[src/rtl/bus_master_ctrl_pkg.sv]
// Shared constants and state encoding for the bus master sequencer.
// Bus control strobes are active low.
package bus_master_ctrl_pkg;

    localparam int unsigned WordAddrW = 30;
    localparam int unsigned WordDataW = 32;

    localparam logic Enable_  = 1'b0;
    localparam logic Disable_ = 1'b1;
    localparam logic Read     = 1'b1;
    localparam logic Write    = 1'b0;

    typedef enum logic [1:0] {
        StIdle   = 2'd0,
        StReq    = 2'd1,
        StAccess = 2'd2,
        StHold   = 2'd3
    } bmc_state_e;

endpackage

[src/rtl/bus_ctrl_timer.sv]
// Clearable free-running up-counter with an equality flag against a limit.
// Shared by the access-timeout and the grant-hold functions.
module bus_ctrl_timer #(
    parameter int unsigned Width = 4
) (
    input  logic             clk,
    input  logic             reset,
    input  logic             clr,
    input  logic [Width-1:0] limit,
    output logic             hit
);

    logic [Width-1:0] count_q;

    always_ff @(posedge clk or posedge reset) begin
        if (reset) begin
            count_q <= '0;
        end else if (clr) begin
            count_q <= '0;
        end else begin
            count_q <= count_q + 1'b1;
        end
    end

    assign hit = (count_q == limit);

endmodule

[src/rtl/bus_master_ctrl.sv]
// Master-side bus sequencer: turns a single-cycle CPU request into an arbitrated
// bus transaction and returns read data and done/error status.
module bus_master_ctrl
    import bus_master_ctrl_pkg::*;
#(
    parameter int unsigned TIMEOUT_CYCLES = 16,
    parameter int unsigned HOLD_CYCLES    = 0
) (
    input  logic                 clk,
    input  logic                 reset,
    input  logic                 cpu_req,
    input  logic                 cpu_rw,
    input  logic [WordAddrW-1:0] cpu_addr,
    input  logic [WordDataW-1:0] cpu_wr_data,
    output logic [WordDataW-1:0] cpu_rd_data,
    output logic                 cpu_busy,
    output logic                 cpu_done,
    output logic                 cpu_err,
    output logic                 bus_req_,
    input  logic                 bus_grnt_,
    output logic [WordAddrW-1:0] bus_addr,
    output logic                 bus_as_,
    output logic                 bus_rw,
    output logic [WordDataW-1:0] bus_wr_data,
    input  logic [WordDataW-1:0] bus_rd_data,
    input  logic                 bus_rdy_
);

    localparam int unsigned MaxCycles = (TIMEOUT_CYCLES > HOLD_CYCLES) ? TIMEOUT_CYCLES
                                                                       : HOLD_CYCLES;
    localparam int unsigned CntW = (MaxCycles > 1) ? $clog2(MaxCycles + 1) : 1;
    // Counter starts at 0 on entry, so the last allowed cycle sees count == N-1.
    localparam logic [CntW-1:0] TimeoutLimit =
        (TIMEOUT_CYCLES > 0) ? CntW'(TIMEOUT_CYCLES - 1) : '0;
    localparam logic [CntW-1:0] HoldLimit =
        (HOLD_CYCLES > 0) ? CntW'(HOLD_CYCLES - 1) : '0;

    bmc_state_e           state_q;
    logic                 req_rw_q;
    logic [WordAddrW-1:0] req_addr_q;
    logic [WordDataW-1:0] req_wr_data_q;

    logic            timer_clr;
    logic            timer_hit;
    logic [CntW-1:0] timer_limit;
    logic            timeout_hit;
    logic            hold_leave;

    always_comb begin
        timeout_hit = timer_hit && (TIMEOUT_CYCLES != 0);
        hold_leave  = (state_q == StHold) && (cpu_req || bus_grnt_ || timer_hit);
        timer_limit = (state_q == StHold) ? HoldLimit : TimeoutLimit;
        // Held at zero outside ACCESS/HOLD and on every exit, so each entry starts from 0.
        timer_clr   = (state_q == StIdle) || (state_q == StReq) || hold_leave ||
                      ((state_q == StAccess) && (!bus_rdy_ || timeout_hit || bus_grnt_));
    end

    bus_ctrl_timer #(
        .Width(CntW)
    ) u_timer (
        .clk  (clk),
        .reset(reset),
        .clr  (timer_clr),
        .limit(timer_limit),
        .hit  (timer_hit)
    );

    always_ff @(posedge clk or posedge reset) begin
        if (reset) begin
            state_q       <= StIdle;
            req_rw_q      <= Read;
            req_addr_q    <= '0;
            req_wr_data_q <= '0;
            cpu_rd_data   <= '0;
            cpu_busy      <= 1'b0;
            cpu_done      <= 1'b0;
            cpu_err       <= 1'b0;
            bus_req_      <= Disable_;
            bus_as_       <= Disable_;
            bus_rw        <= Read;
            bus_addr      <= '0;
            bus_wr_data   <= '0;
        end else begin
            cpu_done <= 1'b0;
            cpu_err  <= 1'b0;
            unique case (state_q)
                StIdle: begin
                    if (cpu_req) begin
                        req_rw_q      <= cpu_rw;
                        req_addr_q    <= cpu_addr;
                        req_wr_data_q <= cpu_wr_data;
                        bus_req_      <= Enable_;
                        cpu_busy      <= 1'b1;
                        state_q       <= StReq;
                    end
                end
                StReq: begin
                    if (bus_grnt_ == Enable_) begin
                        bus_as_     <= Enable_;
                        bus_rw      <= req_rw_q;
                        bus_addr    <= req_addr_q;
                        bus_wr_data <= req_wr_data_q;
                        state_q     <= StAccess;
                    end
                end
                StAccess: begin
                    // A completed transfer wins over a coincident timeout or grant loss.
                    if (bus_rdy_ == Enable_) begin
                        bus_as_  <= Disable_;
                        cpu_done <= 1'b1;
                        cpu_busy <= 1'b0;
                        if (bus_rw == Read) begin
                            cpu_rd_data <= bus_rd_data;
                        end
                        if (HOLD_CYCLES > 0) begin
                            state_q <= StHold;
                        end else begin
                            bus_req_ <= Disable_;
                            state_q  <= StIdle;
                        end
                    end else if (timeout_hit || (bus_grnt_ == Disable_)) begin
                        bus_as_  <= Disable_;
                        bus_req_ <= Disable_;
                        cpu_done <= 1'b1;
                        cpu_err  <= 1'b1;
                        cpu_busy <= 1'b0;
                        state_q  <= StIdle;
                    end
                end
                StHold: begin
                    if (bus_grnt_ == Disable_) begin
                        // Grant taken away: a new request must re-arbitrate.
                        if (cpu_req) begin
                            req_rw_q      <= cpu_rw;
                            req_addr_q    <= cpu_addr;
                            req_wr_data_q <= cpu_wr_data;
                            cpu_busy      <= 1'b1;
                            state_q       <= StReq;
                        end else begin
                            bus_req_ <= Disable_;
                            state_q  <= StIdle;
                        end
                    end else if (cpu_req) begin
                        bus_as_     <= Enable_;
                        bus_rw      <= cpu_rw;
                        bus_addr    <= cpu_addr;
                        bus_wr_data <= cpu_wr_data;
                        cpu_busy    <= 1'b1;
                        state_q     <= StAccess;
                    end else if (timer_hit) begin
                        bus_req_ <= Disable_;
                        state_q  <= StIdle;
                    end
                end
                default: state_q <= StIdle;
            endcase
        end
    end

endmodule

[config.mk]
export PLATFORM = asap7
export DESIGN_NAME = bus_master_ctrl
export DESIGN_NICKNAME = d
export VERILOG_FILES = /design/src/rtl/bus_master_ctrl_pkg.sv /design/src/rtl/bus_ctrl_timer.sv /design/src/rtl/bus_master_ctrl.sv
export SDC_FILE = /design/constraint.sdc
export NUM_CORES = 1
export LEC_CHECK = 0
export ABC_CLOCK_PERIOD_IN_PS = 1290
export CAP_MARGIN = 25
export CORE_AREA = 1 1 15.5 15.7
export CORNER = BC
export CTS_CLUSTER_DIAMETER = 50
export DETAILED_ROUTE_END_ITERATION = 8
export DIE_AREA = 0 0 16.5 16.7
export DONT_BUFFER_PORTS = 1
export MAX_ROUTING_LAYER = M5
export PLACE_DENSITY = 0.75
export SLEW_MARGIN = 20
export SYNTH_ARGS = -nofsm -noshare
export SYNTH_HDL_FRONTEND = slang
export SYNTH_SLANG_ARGS = --single-unit
[constraint.sdc]
# times in ps, capacitances in fF
create_clock -name clk -period 1290 [get_ports clk]
set_input_delay 64.5 -clock clk [delete_from_list [all_inputs] [get_ports clk]]
set_output_delay 64.5 -clock clk [all_outputs]
set_load 2 [all_outputs]
[asap7_excerpts/config.mk]
# From asap7/config.mk (excerpt)
# The design's config.mk overrides what is set with ?=.
export DONT_USE_CELLS          = *x1p*_ASAP7* *xp*_ASAP7*
export DONT_USE_CELLS          += SDF* ICG*
export IO_PLACER_H             ?= M4
export IO_PLACER_V             ?= M5
export PLACE_DENSITY ?= 0.60
export MIN_ROUTING_LAYER       ?= M2
export MIN_CLK_ROUTING_LAYER   ?= M4
export MAX_ROUTING_LAYER       ?= M7
[asap7_excerpts/tech.lef]
# From asap7/lef/asap7_tech_1x_201209.lef (excerpt)
LAYER M2
  TYPE ROUTING ;
  DIRECTION HORIZONTAL ;
  WIDTH 0.018 ;
  PITCH 0.045 0.036 ;
END M2
LAYER M3
  TYPE ROUTING ;
  DIRECTION VERTICAL ;
  PITCH 0.036 ;
  WIDTH 0.018 ;
END M3
LAYER M4
  TYPE ROUTING ;
  DIRECTION HORIZONTAL ;
  PITCH 0.048 ;
  WIDTH 0.024 ;
END M4
LAYER M5
  TYPE ROUTING ;
  DIRECTION VERTICAL ;
  PITCH 0.048 ;
  WIDTH 0.024 ;
END M5
LAYER M6
  TYPE ROUTING ;
  DIRECTION HORIZONTAL ;
  PITCH 0.064 ;
  WIDTH 0.032 ;
END M6
LAYER M7
  TYPE ROUTING ;
  DIRECTION VERTICAL ;
  PITCH 0.064 ;
  WIDTH 0.032 ;
  TYPE ROUTING ;
  DIRECTION VERTICAL ;
END M7
# From asap7/lef/asap7sc7p5t_28_R_1x_220121a.lef (excerpt)
SITE asap7sc7p5t
  CLASS CORE ;
  SIZE 0.054 BY 0.270 ;
END asap7sc7p5t
[asap7_excerpts/setRC.tcl]
# From asap7/setRC.tcl (excerpt)
# kohm/um and fF/um, for estimates until the routed wires are extracted.
set_layer_rc -layer M2 -resistance 4.62311E-02 -capacitance 1.84542E-01
set_layer_rc -layer M3 -resistance 3.63251E-02 -capacitance 1.53955E-01
set_layer_rc -layer M4 -resistance 2.03083E-02 -capacitance 1.89434E-01
set_layer_rc -layer M5 -resistance 1.93005E-02 -capacitance 1.71593E-01
set_layer_rc -layer M6 -resistance 1.18619E-02 -capacitance 1.76146E-01
set_layer_rc -layer M7 -resistance 1.25311E-02 -capacitance 1.47030E-01
set_wire_rc -signal -resistance 3.23151E-02 -capacitance 1.73323E-01
set_wire_rc -clock -resistance 5.13971E-02 -capacitance 1.44549E-01
[asap7_excerpts/cells.lib]
/* Excerpt of the cell library that the flow read, with its values unchanged. It holds, for a
   selection of cell families, the type with the most instances after synthesis of the first run. It
   also covers part of the worst setup path after layout of the first run. Delay tables are given
   for some arcs of that path, cut to the rows and columns near its slews and loads. Where several
   tables fit an arc's edges, the slowest sets its delay; tables that set no delay on this path are
   left out. The other tables are samples, cut to their first index points. Units and nominal
   conditions, the same in each file, are given once. Everything else is left out. */
/* asap7/lib/NLDM/asap7sc7p5t_AO_RVT_FF_nldm_211120.lib.gz */
library (asap7sc7p5t_AO_RVT_FF_nldm_211120) {
  delay_model : table_lookup;
  capacitive_load_unit (1,ff);
  leakage_power_unit : "1pW";
  time_unit : "1ps";
  voltage_unit : "1V";
  input_threshold_pct_fall : 50;
  input_threshold_pct_rise : 50;
  nom_temperature : 0;
  nom_voltage : 0.77;
  output_threshold_pct_fall : 50;
  output_threshold_pct_rise : 50;
  slew_lower_threshold_pct_fall : 10;
  slew_lower_threshold_pct_rise : 10;
  slew_upper_threshold_pct_fall : 90;
  slew_upper_threshold_pct_rise : 90;
  operating_conditions (PVT_0P77V_0C) {
    process : 1;
    temperature : 0;
    voltage : 0.77;
  }
  cell (AO21x1_ASAP7_75t_R) {
    area : 0.08748;
    leakage_power () {
      value : 82.0151;
    }
    pin (Y) {
      direction : output;
      function : "(A1 * A2) + (B)";
    }
    pin (A1) {
      direction : input;
      capacitance : 0.620008;
    }
    pin (A2) {
      direction : input;
      capacitance : 0.634173;
    }
    pin (B) {
      direction : input;
      capacitance : 0.634463;
    }
  }
}
/* asap7/lib/NLDM/asap7sc7p5t_INVBUF_RVT_FF_nldm_220122.lib.gz */
library (asap7sc7p5t_INVBUF_RVT_FF_nldm_211120) {
  lu_table_template (delay_template_7x7_x1) {
    variable_1 : input_net_transition;
    variable_2 : total_output_net_capacitance;
  }
  cell (INVx1_ASAP7_75t_R) {
    area : 0.04374;
    leakage_power () {
      value : 32.6162;
    }
    pin (Y) {
      direction : output;
      function : "!A";
    }
    pin (A) {
      direction : input;
      capacitance : 0.683716;
    }
  }
  cell (INVx2_ASAP7_75t_R) {
    area : 0.05832;
    pin (Y) {
      direction : output;
      function : "!A";
      timing () {
        related_pin : "A";
        timing_sense : negative_unate;
        timing_type : combinational;
        cell_fall (delay_template_7x7_x1) {
          index_1 ("40, 80");
          index_2 ("1.44, 2.88");
          values ( \
            "8.81972, 12.6278", \
            "10.8972, 15.9492" \
          );
        }
      }
    }
    pin (A) {
      direction : input;
      capacitance : 1.32045;
    }
  }
}
/* asap7/lib/NLDM/asap7sc7p5t_OA_RVT_FF_nldm_211120.lib.gz */
library (asap7sc7p5t_OA_RVT_FF_nldm_211120) {
  lu_table_template (delay_template_7x7_x1) {
    variable_1 : input_net_transition;
    variable_2 : total_output_net_capacitance;
  }
  cell (OA21x2_ASAP7_75t_R) {
    area : 0.10206;
    leakage_power () {
      value : 118.393;
    }
    pin (Y) {
      direction : output;
      function : "(A1 * B) + (A2 * B)";
      timing () {
        related_pin : "B";
        timing_sense : positive_unate;
        timing_type : combinational;
        when : "(A1 * !A2)";
        cell_rise (delay_template_7x7_x1) {
          index_1 ("10, 20, 40, 80");
          index_2 ("1.44, 2.88, 5.76");
          values ( \
            "17.1387, 19.688, 24.067", \
            "18.9316, 21.4773, 25.8598", \
            "21.713, 24.3251, 28.7729", \
            "25.7161, 28.3808, 32.8934" \
          );
        }
      }
    }
    pin (A1) {
      direction : input;
      capacitance : 0.618357;
    }
    pin (A2) {
      direction : input;
      capacitance : 0.64849;
    }
    pin (B) {
      direction : input;
      capacitance : 0.636321;
    }
  }
}
/* asap7/lib/NLDM/asap7sc7p5t_SIMPLE_RVT_FF_nldm_211120.lib.gz */
library (asap7sc7p5t_SIMPLE_RVT_FF_nldm_250407) {
  lu_table_template (delay_template_7x7) {
    variable_1 : input_net_transition;
    variable_2 : total_output_net_capacitance;
  }
  cell (NAND2x1_ASAP7_75t_R) {
    area : 0.08748;
    pin (Y) {
      direction : output;
      function : "(!A) + (!B)";
      timing () {
        related_pin : "B";
        timing_sense : negative_unate;
        timing_type : combinational;
        cell_rise (delay_template_7x7) {
          index_1 ("160, 320");
          index_2 ("0.72, 1.44");
          values ( \
            "25.8527, 32.0535", \
            "38.1517, 46.3585" \
          );
        }
      }
    }
    pin (A) {
      direction : input;
      capacitance : 1.07898;
    }
    pin (B) {
      direction : input;
      capacitance : 1.08055;
    }
  }
  cell (OR4x2_ASAP7_75t_R) {
    area : 0.11664;
    pin (Y) {
      direction : output;
      function : "(A) + (B) + (C) + (D)";
      timing () {
        related_pin : "C";
        timing_sense : positive_unate;
        timing_type : combinational;
        cell_fall (delay_template_7x7) {
          index_1 ("20, 40, 80");
          index_2 ("46.08, 92.16");
          values ( \
            "93.1941, 146.891", \
            "96.5985, 150.297", \
            "102.717, 156.422" \
          );
        }
      }
    }
    pin (A) {
      direction : input;
      capacitance : 0.656953;
    }
    pin (B) {
      direction : input;
      capacitance : 0.61397;
    }
    pin (C) {
      direction : input;
      capacitance : 0.611683;
    }
    pin (D) {
      direction : input;
      capacitance : 0.629715;
    }
  }
}
/* asap7/lib/NLDM/asap7sc7p5t_SEQ_RVT_FF_nldm_220123.lib */
library (asap7sc7p5t_SEQ_RVT_FF_nldm_220123) {
  lu_table_template (delay_template_7x7) {
    variable_1 : input_net_transition;
    variable_2 : total_output_net_capacitance;
  }
  power_lut_template (passive_power_template_7x1) {
    variable_1 : input_transition_time;
  }
  cell (DFFASRHQNx1_ASAP7_75t_R) {
    area : 0.37908;
    leakage_power () {
      value : 190.671;
    }
    pin (QN) {
      direction : output;
      function : "IQN";
      timing () {
        related_pin : "CLK";
        timing_sense : non_unate;
        timing_type : rising_edge;
        cell_rise (delay_template_7x7) {
          index_1 ("5, 10, 20");
          index_2 ("11.52, 23.04");
          values ( \
            "72.4464, 103.23", \
            "74.0094, 104.727", \
            "76.7139, 107.432" \
          );
        }
      }
    }
    pin (CLK) {
      direction : input;
      capacitance : 0.503152;
      internal_power () {
        when : "(!D * !RESETN * !SETN * !QN)";
        rise_power (passive_power_template_7x1) {
          index_1 ("5, 10, 20");
          values ( \
            "0.3345, 0.32966, 0.324972" \
          );
        }
      }
    }
    pin (D) {
      direction : input;
      capacitance : 0.623429;
    }
    pin (RESETN) {
      direction : input;
      capacitance : 0.802909;
    }
    pin (SETN) {
      direction : input;
      capacitance : 1.16446;
    }
    ff (IQN,IQNN) {
      clear : "!SETN";
      clocked_on : "CLK";
      next_state : "!D";
      preset : "!RESETN";
    }
  }
}
## Cells and area after synthesis of the first run, for the excerpt's cell types

Cells by type:

| cell type | number | area (µm²) |
|---|---|---|
| DFFASRHQNx1 | 170 | 64.444 |
| INVx1 | 167 | 7.305 |
| AO21x1 | 128 | 11.197 |
| OA21x2 | 98 | 10.002 |
| NAND2x1 | 98 | 8.573 |
| INVx2 | 1 | 0.058 |
| other types (25) | 162 | 17.831 |
| total | 824 | 119.410 |

## Slew, load and delay along the final worst setup path of the first run

Extracted parasitics: loads include the wires, and delays are computed at the effective capacitance, not at the whole load.

| start of the path | value |
|---|---|
| kind | register to register |
| clock arrival at the launching flip-flop | 62.8 ps |

Arcs:

| cell type | arc | edges | wire delay to the input (ps) | input slew (ps) | load (fF) | cell delay (ps) | output arrival (ps) |
|---|---|---|---|---|---|---|---|
| DFFASRHQNx1 | CLK -> QN | rise -> rise | 0.0 | 14.4 | 11.61 | 75.1 | 137.9 |
| INVx2 | A -> Y | rise -> fall | 0.3 | 79.2 | 2.65 | 15.0 | 153.2 |
| OR4x2 | C -> Y | fall -> fall | 0.2 | 21.0 | 61.94 | 93.4 | 246.7 |
| NAND2x1 | B -> Y | fall -> rise | 38.7 | 213.8 | 0.71 | 29.9 | 315.3 |
| OA21x2 | B -> Y | rise -> rise | 0.1 | 32.7 | 0.69 | 19.3 | 334.7 |

| at the end point | value |
|---|---|
| data arrival time | 334.8 ps |
| data required time | 1337.6 ps |
| path slack | 1002.8 ps |

==> flow_metrics.py, run 1 <==
metrics = {
    "sta": {
        "tightestPinTransition_ps": 243.7,
        "finalSetupViolations": 0,
        "fin_setup_tns_ps": 0,
        "maxSlewViolCount": 0,
        "hold_viol_final": 0,
        "max_freq_ghz": 3.482,
        "finalCriticalPeriod_ps": 287.2,
        "max_slew_margin_pct": 23.85,
        "fin_skew_ps": 4.717,
        "rsz0062_at_grt": "false",
        "period_share_pct": 22.26,
    },
    "synth": {
        "synthTopCellsByArea": "DFFASRHQNx1 (54%), AO21x1 (9.4%), OA21x2 (8.4%)",
        "synth_area_um2": 119.4,
        "synthArstFlopShare_pct": 100.0,
        "yosysSeqAreaShare_pct": 53.97,
        "ys_seq_elements": 170,
        "synth_area_leader_cell": "DFFASRHQNx1",
        "avgSynthCellArea_um2": 0.1449,
        "synth_top_cell_area_share_pct": 53.97,
        "synthCells": 824,
        "synth-main-ff-cell": "DFFASRHQNx1",
        "synth_cell_types": 31,
        "ys_warn_count": 1,
    },
    "cts": {
        "cts_tree": "done",
        "clk_latency_ps": 63,
        "cts_hold_buf": 1,
        "numCtsBuffers": 17,
        "post-cts-setup-buffers": 0,
        "clk_path_buf_depth": 2,
        "cts.sinks": 170,
        "cts-root-buf": "BUFx4",
        "htree_num_levels": 4,
        "cts_resized": 0,
        "clkTransAtPathRegs_ps": 14,
    },
    "worst_setup_path": {
        "crit_type": "flop to flop",
        "cp_slowest_stage_delay_ps": 93,
        "endpoint_kind": "flop",
        "cp_max_fo": 64,
        "cp.arrival_ps": 335,
        "cp-start-kind": "flop",
        "crit_chain": "INVx2 -> OR4x2 -> NAND2x1 -> OA21x2",
        "slowest_stage": "OR4x2",
        "crit_required_ps": 1338,
    },
    "route": {
        "wirelength_um": 2298,
        "wl_per_cell_um": 2.101,
        "drc": 0,
        "firstDrtPassIters": 5,
        "vias": 7606,
        "drt_iter0_markers": 254,
        "antenna_left": 0,
        "viasPerCell": 6.952,
    },
    "cells_and_area": {
        "final_nets": 1074,
        "syn_to_final_growth_pct": 10.01,
        "final_area_um2": 131.4,
        "diodes": 0,
        "final_cell_mix": "DFFASRHQNx1 (170), TIEHIx1 (170), INVx1 (166)",
        "layout-drive-gt1-share_pct": 23.63,
    },
    "place": {
        "io_buffers": 0,
        "placed_area_um2": 124.3,
        "dpl.hpwl_um": 1427,
        "place_congestion": 0.5929,
    },
    "die": {
        "io-pin-count": 200,
        "start_util_pct": 56.59,
        "die_x_um": 16.50,
        "die_y_um": 16.70,
        "core_um2": 211.0,
        "die_area_um2": 275.6,
        "rows": 54,
    },
    "power_and_ir_drop": {
        "clkPwrFrac_pct": 18.0,
        "combPwrFrac_pct": 41.1,
        "p_sw_share_pct": 34.98,
        "p_int_mw": 0.6348,
        "p_per_area_nw_per_um2": 7433,
        "power_frac_seq_pct": 40.9,
        "power_switching_mw": 0.3415,
        "ir_worst_vdd_mv": 2.544,
        "p_leak_nw": 57.68,
    },
    "global_route": {
        "grt_max_degree": 127,
        "grt_pass1_vias": 6887,
        "track_usage_pct": 13.24,
        "grt_pass1_wl_um": 3601,
        "grt-ovfl-total": 0,
    },
    "job": {
        "drv_cap": 0,
    },
    "min_path": {
        "hold_class": "primary input to flop",
    },
    "status": {
        "run_status": "finished, final reports clean",
    },
}
[critical path: cells and delay by family (launching register included)]
kind	cells	cell delay, ps
and+or+nand+nor	2	123
AOI/OAI and AO/OA	1	19
buffers and inverters	1	15
DFF	1	75
[area by class of cell]
class	count	area (um2)
clock inverter	10	1.385
timing repair buffer	20	1.808
tap	108	3.149
tie	170	7.436
fill	1123	79.64
clock buffer	21	4.184
inverter	168	7.392
multi-input combinational	427	41.57
sequential	170	64.44
[final timing paths]
kind	end	cells after the start	start	slack, ps
setup / recovery	cpu_rd_data[4]	4	state_q[0]	1003
hold reg to reg	bus_as_	1	bus_as_	43
min in group asynchronous	cpu_rd_data[11]	1	reset	4
setup reg to reg	cpu_rd_data[4]	4	state_q[0]	1003
max in group asynchronous	req_rw_q	3	reset	1083
hold / removal	req_wr_data_q[17]	1	cpu_wr_data[17]	3
[routing by layer]
layer	global-route usage (%)	vias up	wire length, um
M7	-	-	0
M6	-	0	0
M5	5.212	0	191
M4	4.216	151	283
M3	18.18	529	1039
M2	23.26	4158	782
M1	-	2768	-
[kinds of logic (layout without fill, tap and decap cells)]
logic type	after synthesis	in the layout	share of synthesized area, %
buf+inv	226	219	11.20
simple gates	130	130	9.939
flops	170	170	53.97
other cells	1	170	0.03663
xor+xnor	2	2	0.2686
compound gates	295	295	24.59
[power groups by stage]
stage | logic (mW) | registers (mW) | clock network [mW]
global placement | 0.395 | 0.404 | 0
global route | 0.421 | 0.405 | 0.183
finish | 0.401 | 0.400 | 0.176
floorplan | 0.395 | 0.399 | 0
detailed placement | 0.398 | 0.405 | 0
CTS | 0.400 | 0.400 | 0.178
[through the flow]
stage | cells | total power, mW | util [%] | hold WS (ps) | worst slack (ps)
4_1_cts | 1078 | 0.9779 | 61.59 | 1.633 | 1018
2_1_floorplan | 993 | 0.7942 | - | 38.20 | 781.2
6_report | 1094 | 0.9764 | 62.26 | 3.074 | 1003
3_5_place_dp | 1046 | 0.8030 | 58.91 | 42.08 | 1021
5_1_grt | 1094 | 1.009 | 62.26 | 0.03120 | 997.9
3_3_place_gp | 1046 | 0.7987 | 58.91 | 40.34 | 1025
[registers in the layout, summed over array words and instances, names as in the netlist]
signal	flops
bus_as_	1
state_q	2
req_wr_data_q	32
cpu_err	1
req_addr_q	30
bus_wr_data	32
bus_req_	1
cpu_rd_data	32
u_timer.count_q	5
cpu_busy	1
cpu_done	1
bus_rw	1
req_rw_q	1
bus_addr	30
[Yosys cell counts, drive strengths merged (2+ instances only)]
cell type	n
NAND2	99
NOR2	4
OR3	2
AO21	128
AND4	4
OA211	64
AND3	5
DFFASRHQN	170
AND2	7
XOR2	2
OA21	98
BUF	58
OR4	2
INV	168
OAI21	2
OR2	5
No activity file was read; power rests on OpenSTA's default activity.
==> run 2, diff against run 1 <==
--- a/config.mk
+++ b/config.mk
@@ -5,7 +5,7 @@
 export SDC_FILE = /design/constraint.sdc
 export NUM_CORES = 1
 export LEC_CHECK = 0
-export ABC_CLOCK_PERIOD_IN_PS = 1290
+export ABC_CLOCK_PERIOD_IN_PS = 293
 export CAP_MARGIN = 25
 export CORE_AREA = 1 1 15.5 15.7
 export CORNER = BC
==> constraint.sdc (replaced) <==
# times in ps, capacitances in fF
create_clock -name clk -period 293 [get_ports clk]
set_input_delay 14.65 -clock clk [delete_from_list [all_inputs] [get_ports clk]]
set_output_delay 14.65 -clock clk [all_outputs]
set_load 2 [all_outputs]
==> flow_metrics.py, run 2 (synthesis results as in run 1) <==
metrics = {
    "die": {
        "rows": 54,
        "io-pin-count": 200,
        "die_x_um": 16.50,
        "core_um2": 211.0,
        "die_area_um2": 275.6,
        "die_y_um": 16.70,
        "start_util_pct": 56.59,
    },
    "worst_setup_path": {
        "crit_cells": 5,
        "rr_startpoint": "state_q[1]",
        "cp_max_fo": 61,
        "crit_chain": "OR2x6 -> BUFx3 -> NAND2x1 -> OA211x2 -> AO21x1",
        "cp_slowest_stage_delay_ps": 72,
        "critical_path_buf_inv_count": 1,
        "r2r_cells": 5,
        "startpoint": "state_q[1]",
        "crit_type": "flop to flop",
        "cp-start-kind": "flop",
        "cp.arrival_ps": 320,
        "regToRegSetupSlack_ps": 21,
        "endpoint_kind": "flop",
        "r2r_end": "bus_addr[3]",
        "cpLargestDelayFamily": "flip-flops",
        "cp-endpoint": "bus_addr[3]",
        "crit_required_ps": 341,
        "slowest_stage": "DFFASRHQNx1",
    },
    "global_route": {
        "grt_pass1_vias": 8245,
        "grt_pass1_wl_um": 4028,
        "grt_max_degree": 84,
        "track_usage_pct": 14.67,
        "grt-ovfl-total": 0,
    },
    "cts": {
        "clk_latency_ps": 64,
        "clkTransAtPathRegs_ps": 14,
        "cts_resized": 0,
        "numCtsBuffers": 17,
        "clk_path_buf_depth": 2,
        "cts-root-buf": "BUFx4",
        "htree_num_levels": 4,
        "post-cts-setup-buffers": 0,
        "cts.sinks": 170,
        "cts_hold_buf": 220,
        "cts_tree": "done",
    },
    "place": {
        "dpl.hpwl_um": 1571,
        "placed_area_um2": 126.1,
        "io_buffers": 0,
        "place_congestion": 0.5894,
        "place_ws_ps": 69.68,
    },
    "sta": {
        "hold_viol_final": 0,
        "period_share_pct": 92.70,
        "finalSetupViolations": 0,
        "tightestPinTransition_ps": 210.0,
        "maxSlewViolCount": 0,
        "max_freq_ghz": 3.682,
        "max_slew_margin_pct": 34.36,
        "fin_setup_tns_ps": 0,
        "worst_slack_ps": 21.39,
        "fin_skew_ps": 4.468,
        "rsz0062_at_grt": "false",
        "finalCriticalPeriod_ps": 271.6,
    },
    "cells_and_area": {
        "final_util_pct": 77.92,
        "diodes": 0,
        "final_cell_mix": "BUFx2 (446), DFFASRHQNx1 (170), TIEHIx1 (170)",
        "reg_top3": "bus_wr_data x32, cpu_rd_data x32, req_wr_data_q x32",
        "final_nets": 1515,
        "final_area_um2": 164.4,
        "syn_to_final_growth_pct": 37.68,
        "layout-drive-gt1-share_pct": 47.27,
        "layout_commonest_cell": "BUFx2",
    },
    "route": {
        "m3WireLength_um": 1589,
        "drc": 0,
        "vias": 9933,
        "wirelength_um": 2947,
        "firstDrtPassIters": 4,
        "drt_iter0_markers": 197,
        "antenna_left": 0,
        "routed-wl-m4_um": 363,
        "m2_length_um": 867,
        "wl_per_cell_um": 1.919,
        "top_layer": "M5",
        "viasPerCell": 6.467,
    },
    "job": {
        "drv_cap": 0,
    },
    "min_path": {
        "hold_class": "primary input to async pin",
    },
    "status": {
        "run_status": "finished, final reports clean",
    },
    "power_and_ir_drop": {
        "ir_worst_vdd_mv": 9.119,
        "finalPower_mw": 4.930,
        "p_per_area_nw_per_um2": 29980,
        "p_leak_nw": 79.93,
    },
}
[run 2: through the flow]
| step | std cells | hold slack, ps |
|---|---|---|
| 6_report | 1536 | 0.1760 |
| 5_1_grt | 1536 | -1.158 |
| 4_1_cts | 1311 | -25.22 |
| 3_5_place_dp | 1059 | 15.62 |
| 3_3_place_gp | 1059 | 15.89 |
| 2_1_floorplan | 993 | 14.66 |
[run 2: worst min-delay path: stages]
cell and delay, ps:
BUFx2 11, BUFx2 12, BUFx2 14, INVx3 9, BUFx24 21
[run 2: final cells by class]
type | instances | area, um2
Sequential cell | 170 | 64.44
Fill cell | 866 | 46.60
Multi-Input combinational cell | 427 | 41.57
Timing Repair Buffer | 461 | 34.54
Tie cell | 170 | 7.436
Inverter | 168 | 7.392
Clock buffer | 21 | 4.082
Tap cell | 108 | 3.149
Clock inverter | 11 | 1.793
[run 2: worst min-delay path by stage]
stage                                from                end  slack (ps)  cells after the start
after detailed placement         bus_rdy_            cpu_err          16                      1
after floorplan                  bus_rdy_            cpu_err          15                      1
after CTS                  bus_rd_data[7]     cpu_rd_data[7]         -25                      3
after global placement           bus_rdy_            cpu_err          16                      1
final                               reset     req_addr_q[28]         0.2                      5
after global routing      cpu_wr_data[28]  req_wr_data_q[28]          -1                      5
[run 2: metal layers]
layer	vias up	GRT usage (%)
M1	3651	-
M2	5272	24.72
M3	844	22.83
M4	166	3.636
M5	0	4.305
M6	0	-
M7	-	-
[run 2: where the power goes]
| group | switching [mW] | internal (mW) |
|---|---|---|
| logic | 1.09 | 1.27 |
| clock network | 0.375 | 0.419 |
| registers | 0.265 | 1.51 |
| total | 1.73 | 3.20 |
==> run 3, diff against run 2 <==
--- a/config.mk
+++ b/config.mk
@@ -7,14 +7,14 @@
 export LEC_CHECK = 0
 export ABC_CLOCK_PERIOD_IN_PS = 293
 export CAP_MARGIN = 25
-export CORE_AREA = 1 1 15.5 15.7
+export CORE_AREA = 1 1 18.4 18.6
 export CORNER = BC
 export CTS_CLUSTER_DIAMETER = 50
 export DETAILED_ROUTE_END_ITERATION = 8
-export DIE_AREA = 0 0 16.5 16.7
+export DIE_AREA = 0 0 19.4 19.6
 export DONT_BUFFER_PORTS = 1
 export MAX_ROUTING_LAYER = M5
-export PLACE_DENSITY = 0.75
+export SETUP_SLACK_MARGIN = 40.0
 export SLEW_MARGIN = 20
 export SYNTH_ARGS = -nofsm -noshare
 export SYNTH_HDL_FRONTEND = slang
==> flow_metrics.py, run 3 (synthesis results as in run 1) <==
metrics = {
    "route": {
        "routed-wl-m4_um": 261,
        "m3WireLength_um": 1510,
        "wl_per_cell_um": 1.874,
        "vias": 9835,
        "firstDrtPassIters": 4,
        "drt_iter0_markers": 255,
        "viasPerCell": 6.186,
        "m2_length_um": 1065,
        "drc": 0,
        "antenna_left": 0,
        "wirelength_um": 2980,
    },
    "power_and_ir_drop": {
        "p_leak_nw": 80.81,
        "p_per_area_nw_per_um2": 28560,
        "ir_worst_vdd_mv": 6.838,
        "finalPower_mw": 4.757,
    },
    "global_route": {
        "grt-ovfl-total": 0,
        "grt_pass1_wl_um": 4200,
        "grt_max_degree": 70,
        "track_usage_pct": 11.08,
        "grt_pass1_vias": 8271,
    },
    "cts": {
        "cts.sinks": 170,
        "clk_latency_ps": 64,
        "cts_tree": "done",
        "post-cts-setup-buffers": 0,
        "clk_path_buf_depth": 2,
        "numCtsBuffers": 17,
        "clkTransAtPathRegs_ps": 13,
        "cts_resized": 0,
        "htree_num_levels": 4,
        "cts-root-buf": "BUFx4",
    },
    "worst_setup_path": {
        "endpoint_kind": "flop",
        "crit_type": "flop to flop",
        "r2r_end": "req_addr_q[10]",
        "r2r_cells": 8,
        "regToRegSetupSlack_ps": 50,
        "rr_startpoint": "state_q[0]",
        "cp.arrival_ps": 292,
        "slowest_stage": "DFFASRHQNx1",
        "cp-start-kind": "flop",
        "cp_max_fo": 63,
        "crit_required_ps": 343,
        "crit_chain": "BUFx3 -> NOR2x1 -> AO21x1 -> BUFx6f -> AO21x1 -> OA21x2 -> BUFx2 -> BUFx2",
        "cp_slowest_stage_delay_ps": 56,
    },
    "status": {
        "run_status": "complete, but fails checks",
        "violations": "hold timing",
    },
    "cells_and_area": {
        "final_nets": 1549,
        "final_cell_mix": "BUFx2 (477), DFFASRHQNx1 (170), TIEHIx1 (170)",
        "fillers": 1356,
        "syn_to_final_growth_pct": 39.47,
        "diodes": 0,
        "reg_top3": "bus_wr_data x32, cpu_rd_data x32, req_wr_data_q x32",
        "layout_commonest_cell": "BUFx2",
        "fin_cells": 1590,
        "final_util_pct": 55.60,
        "layout-drive-gt1-share_pct": 48.50,
    },
    "sta": {
        "rsz0062_at_grt": "false",
        "hold_viol_final": 1,
        "max_slew_margin_pct": 37.10,
        "period_share_pct": 82.90,
        "fin_setup_tns_ps": 0,
        "tightestPinTransition_ps": 201.3,
        "finalCriticalPeriod_ps": 242.9,
        "maxSlewViolCount": 0,
        "whs_ps": -0.6237,
        "fin_skew_ps": 4.653,
        "max_freq_ghz": 4.117,
        "finalSetupViolations": 0,
    },
    "die": {
        "die_x_um": 19.40,
        "start_util_pct": 39.87,
        "io-pin-count": 200,
        "core_um2": 299.5,
        "die_area_um2": 380.2,
        "rows": 64,
        "die_y_um": 19.60,
    },
    "place": {
        "place_congestion": 0.5848,
        "dpl.hpwl_um": 1690,
        "dpl.cell_count": 1082,
        "io_buffers": 0,
    },
    "min_path": {
        "hold_class": "primary input to async pin",
    },
    "job": {
        "drv_cap": 0,
    },
}
-- run 3: changes by cell type in the layout (fill, tap and decap cells not counted), sizes merged --
cell     change
INV          +3
BUF         +34
CKINVDC      -3
-- run 3: worst max path at each step --
stage	endpoint	start	slack, ps	depth (start not counted)
2_1_floorplan	bus_as_	reset	53	1
3_3_place_gp	req_addr_q[4]	state_q[1]	68	5
3_5_place_dp	req_addr_q[4]	state_q[1]	66	5
4_1_cts	req_wr_data_q[7]	state_q[1]	52	6
5_1_grt	req_wr_data_q[6]	state_q[1]	43	6
6_report	req_addr_q[10]	state_q[0]	50	8
-- run 3: what timing repair did --
| item | CTS | global route |
|---|---|---|
| hold buffers | 224 | 252 |
| endpoints found under the setup margin | 0 | 0 |
| endpoints found under the hold margin | 211 | 130 |
-- run 3: stage by stage --
stage	cell area, um2	setup WS, ps	hold slack [ps]
6_report	166.5	50.12	-0.6237
4_1_cts	148.2	51.79	-37.80
5_1_grt	166.5	42.62	-2.161
2_1_floorplan	126.8	53.19	14.66
3_5_place_dp	126.8	66.43	15.78
3_3_place_gp	126.8	67.81	16.03
-- run 3: where the power goes --
group	total (mW)	leakage [nW]	internal, mW	switching, mW
clock	0.769	4.55	0.405	0.364
combinational	2.23	56.0	1.18	1.05
sequential	1.76	20.3	1.51	0.253
-- run 3: worst max-delay path: cells and delay by family (launching register included) --
| family | cells | cell delay (ps) |
|---|---|---|
| buf+inv | 4 | 88 |
| flops | 1 | 56 |
| simple gates | 1 | 14 |
| compound gates | 3 | 62 |
-- run 3: final cells by class --
class | count | area (um2) | area share, %
clock buffer | 21 | 4.024 | 2.416
clock inverter | 11 | 1.006 | 0.6040
inverter | 168 | 7.392 | 4.438
multi-input combinational | 427 | 41.57 | 24.96
sequential | 170 | 64.44 | 38.69
tap | 128 | 3.732 | 2.241
tie | 170 | 7.436 | 4.465
timing repair buffer | 495 | 36.95 | 22.18
-- run 3: per-layer routing --
| metal | vias up | track usage, % | share of wire (%) |
|---|---|---|---|
| M7 | - | - | 0 |
| M6 | 0 | - | 0 |
| M5 | 0 | 2.783 | 4.8 |
| M4 | 152 | 2.972 | 8.8 |
| M3 | 670 | 17.33 | 51 |
| M2 | 5294 | 18.55 | 36 |
| M1 | 3719 | - | - |
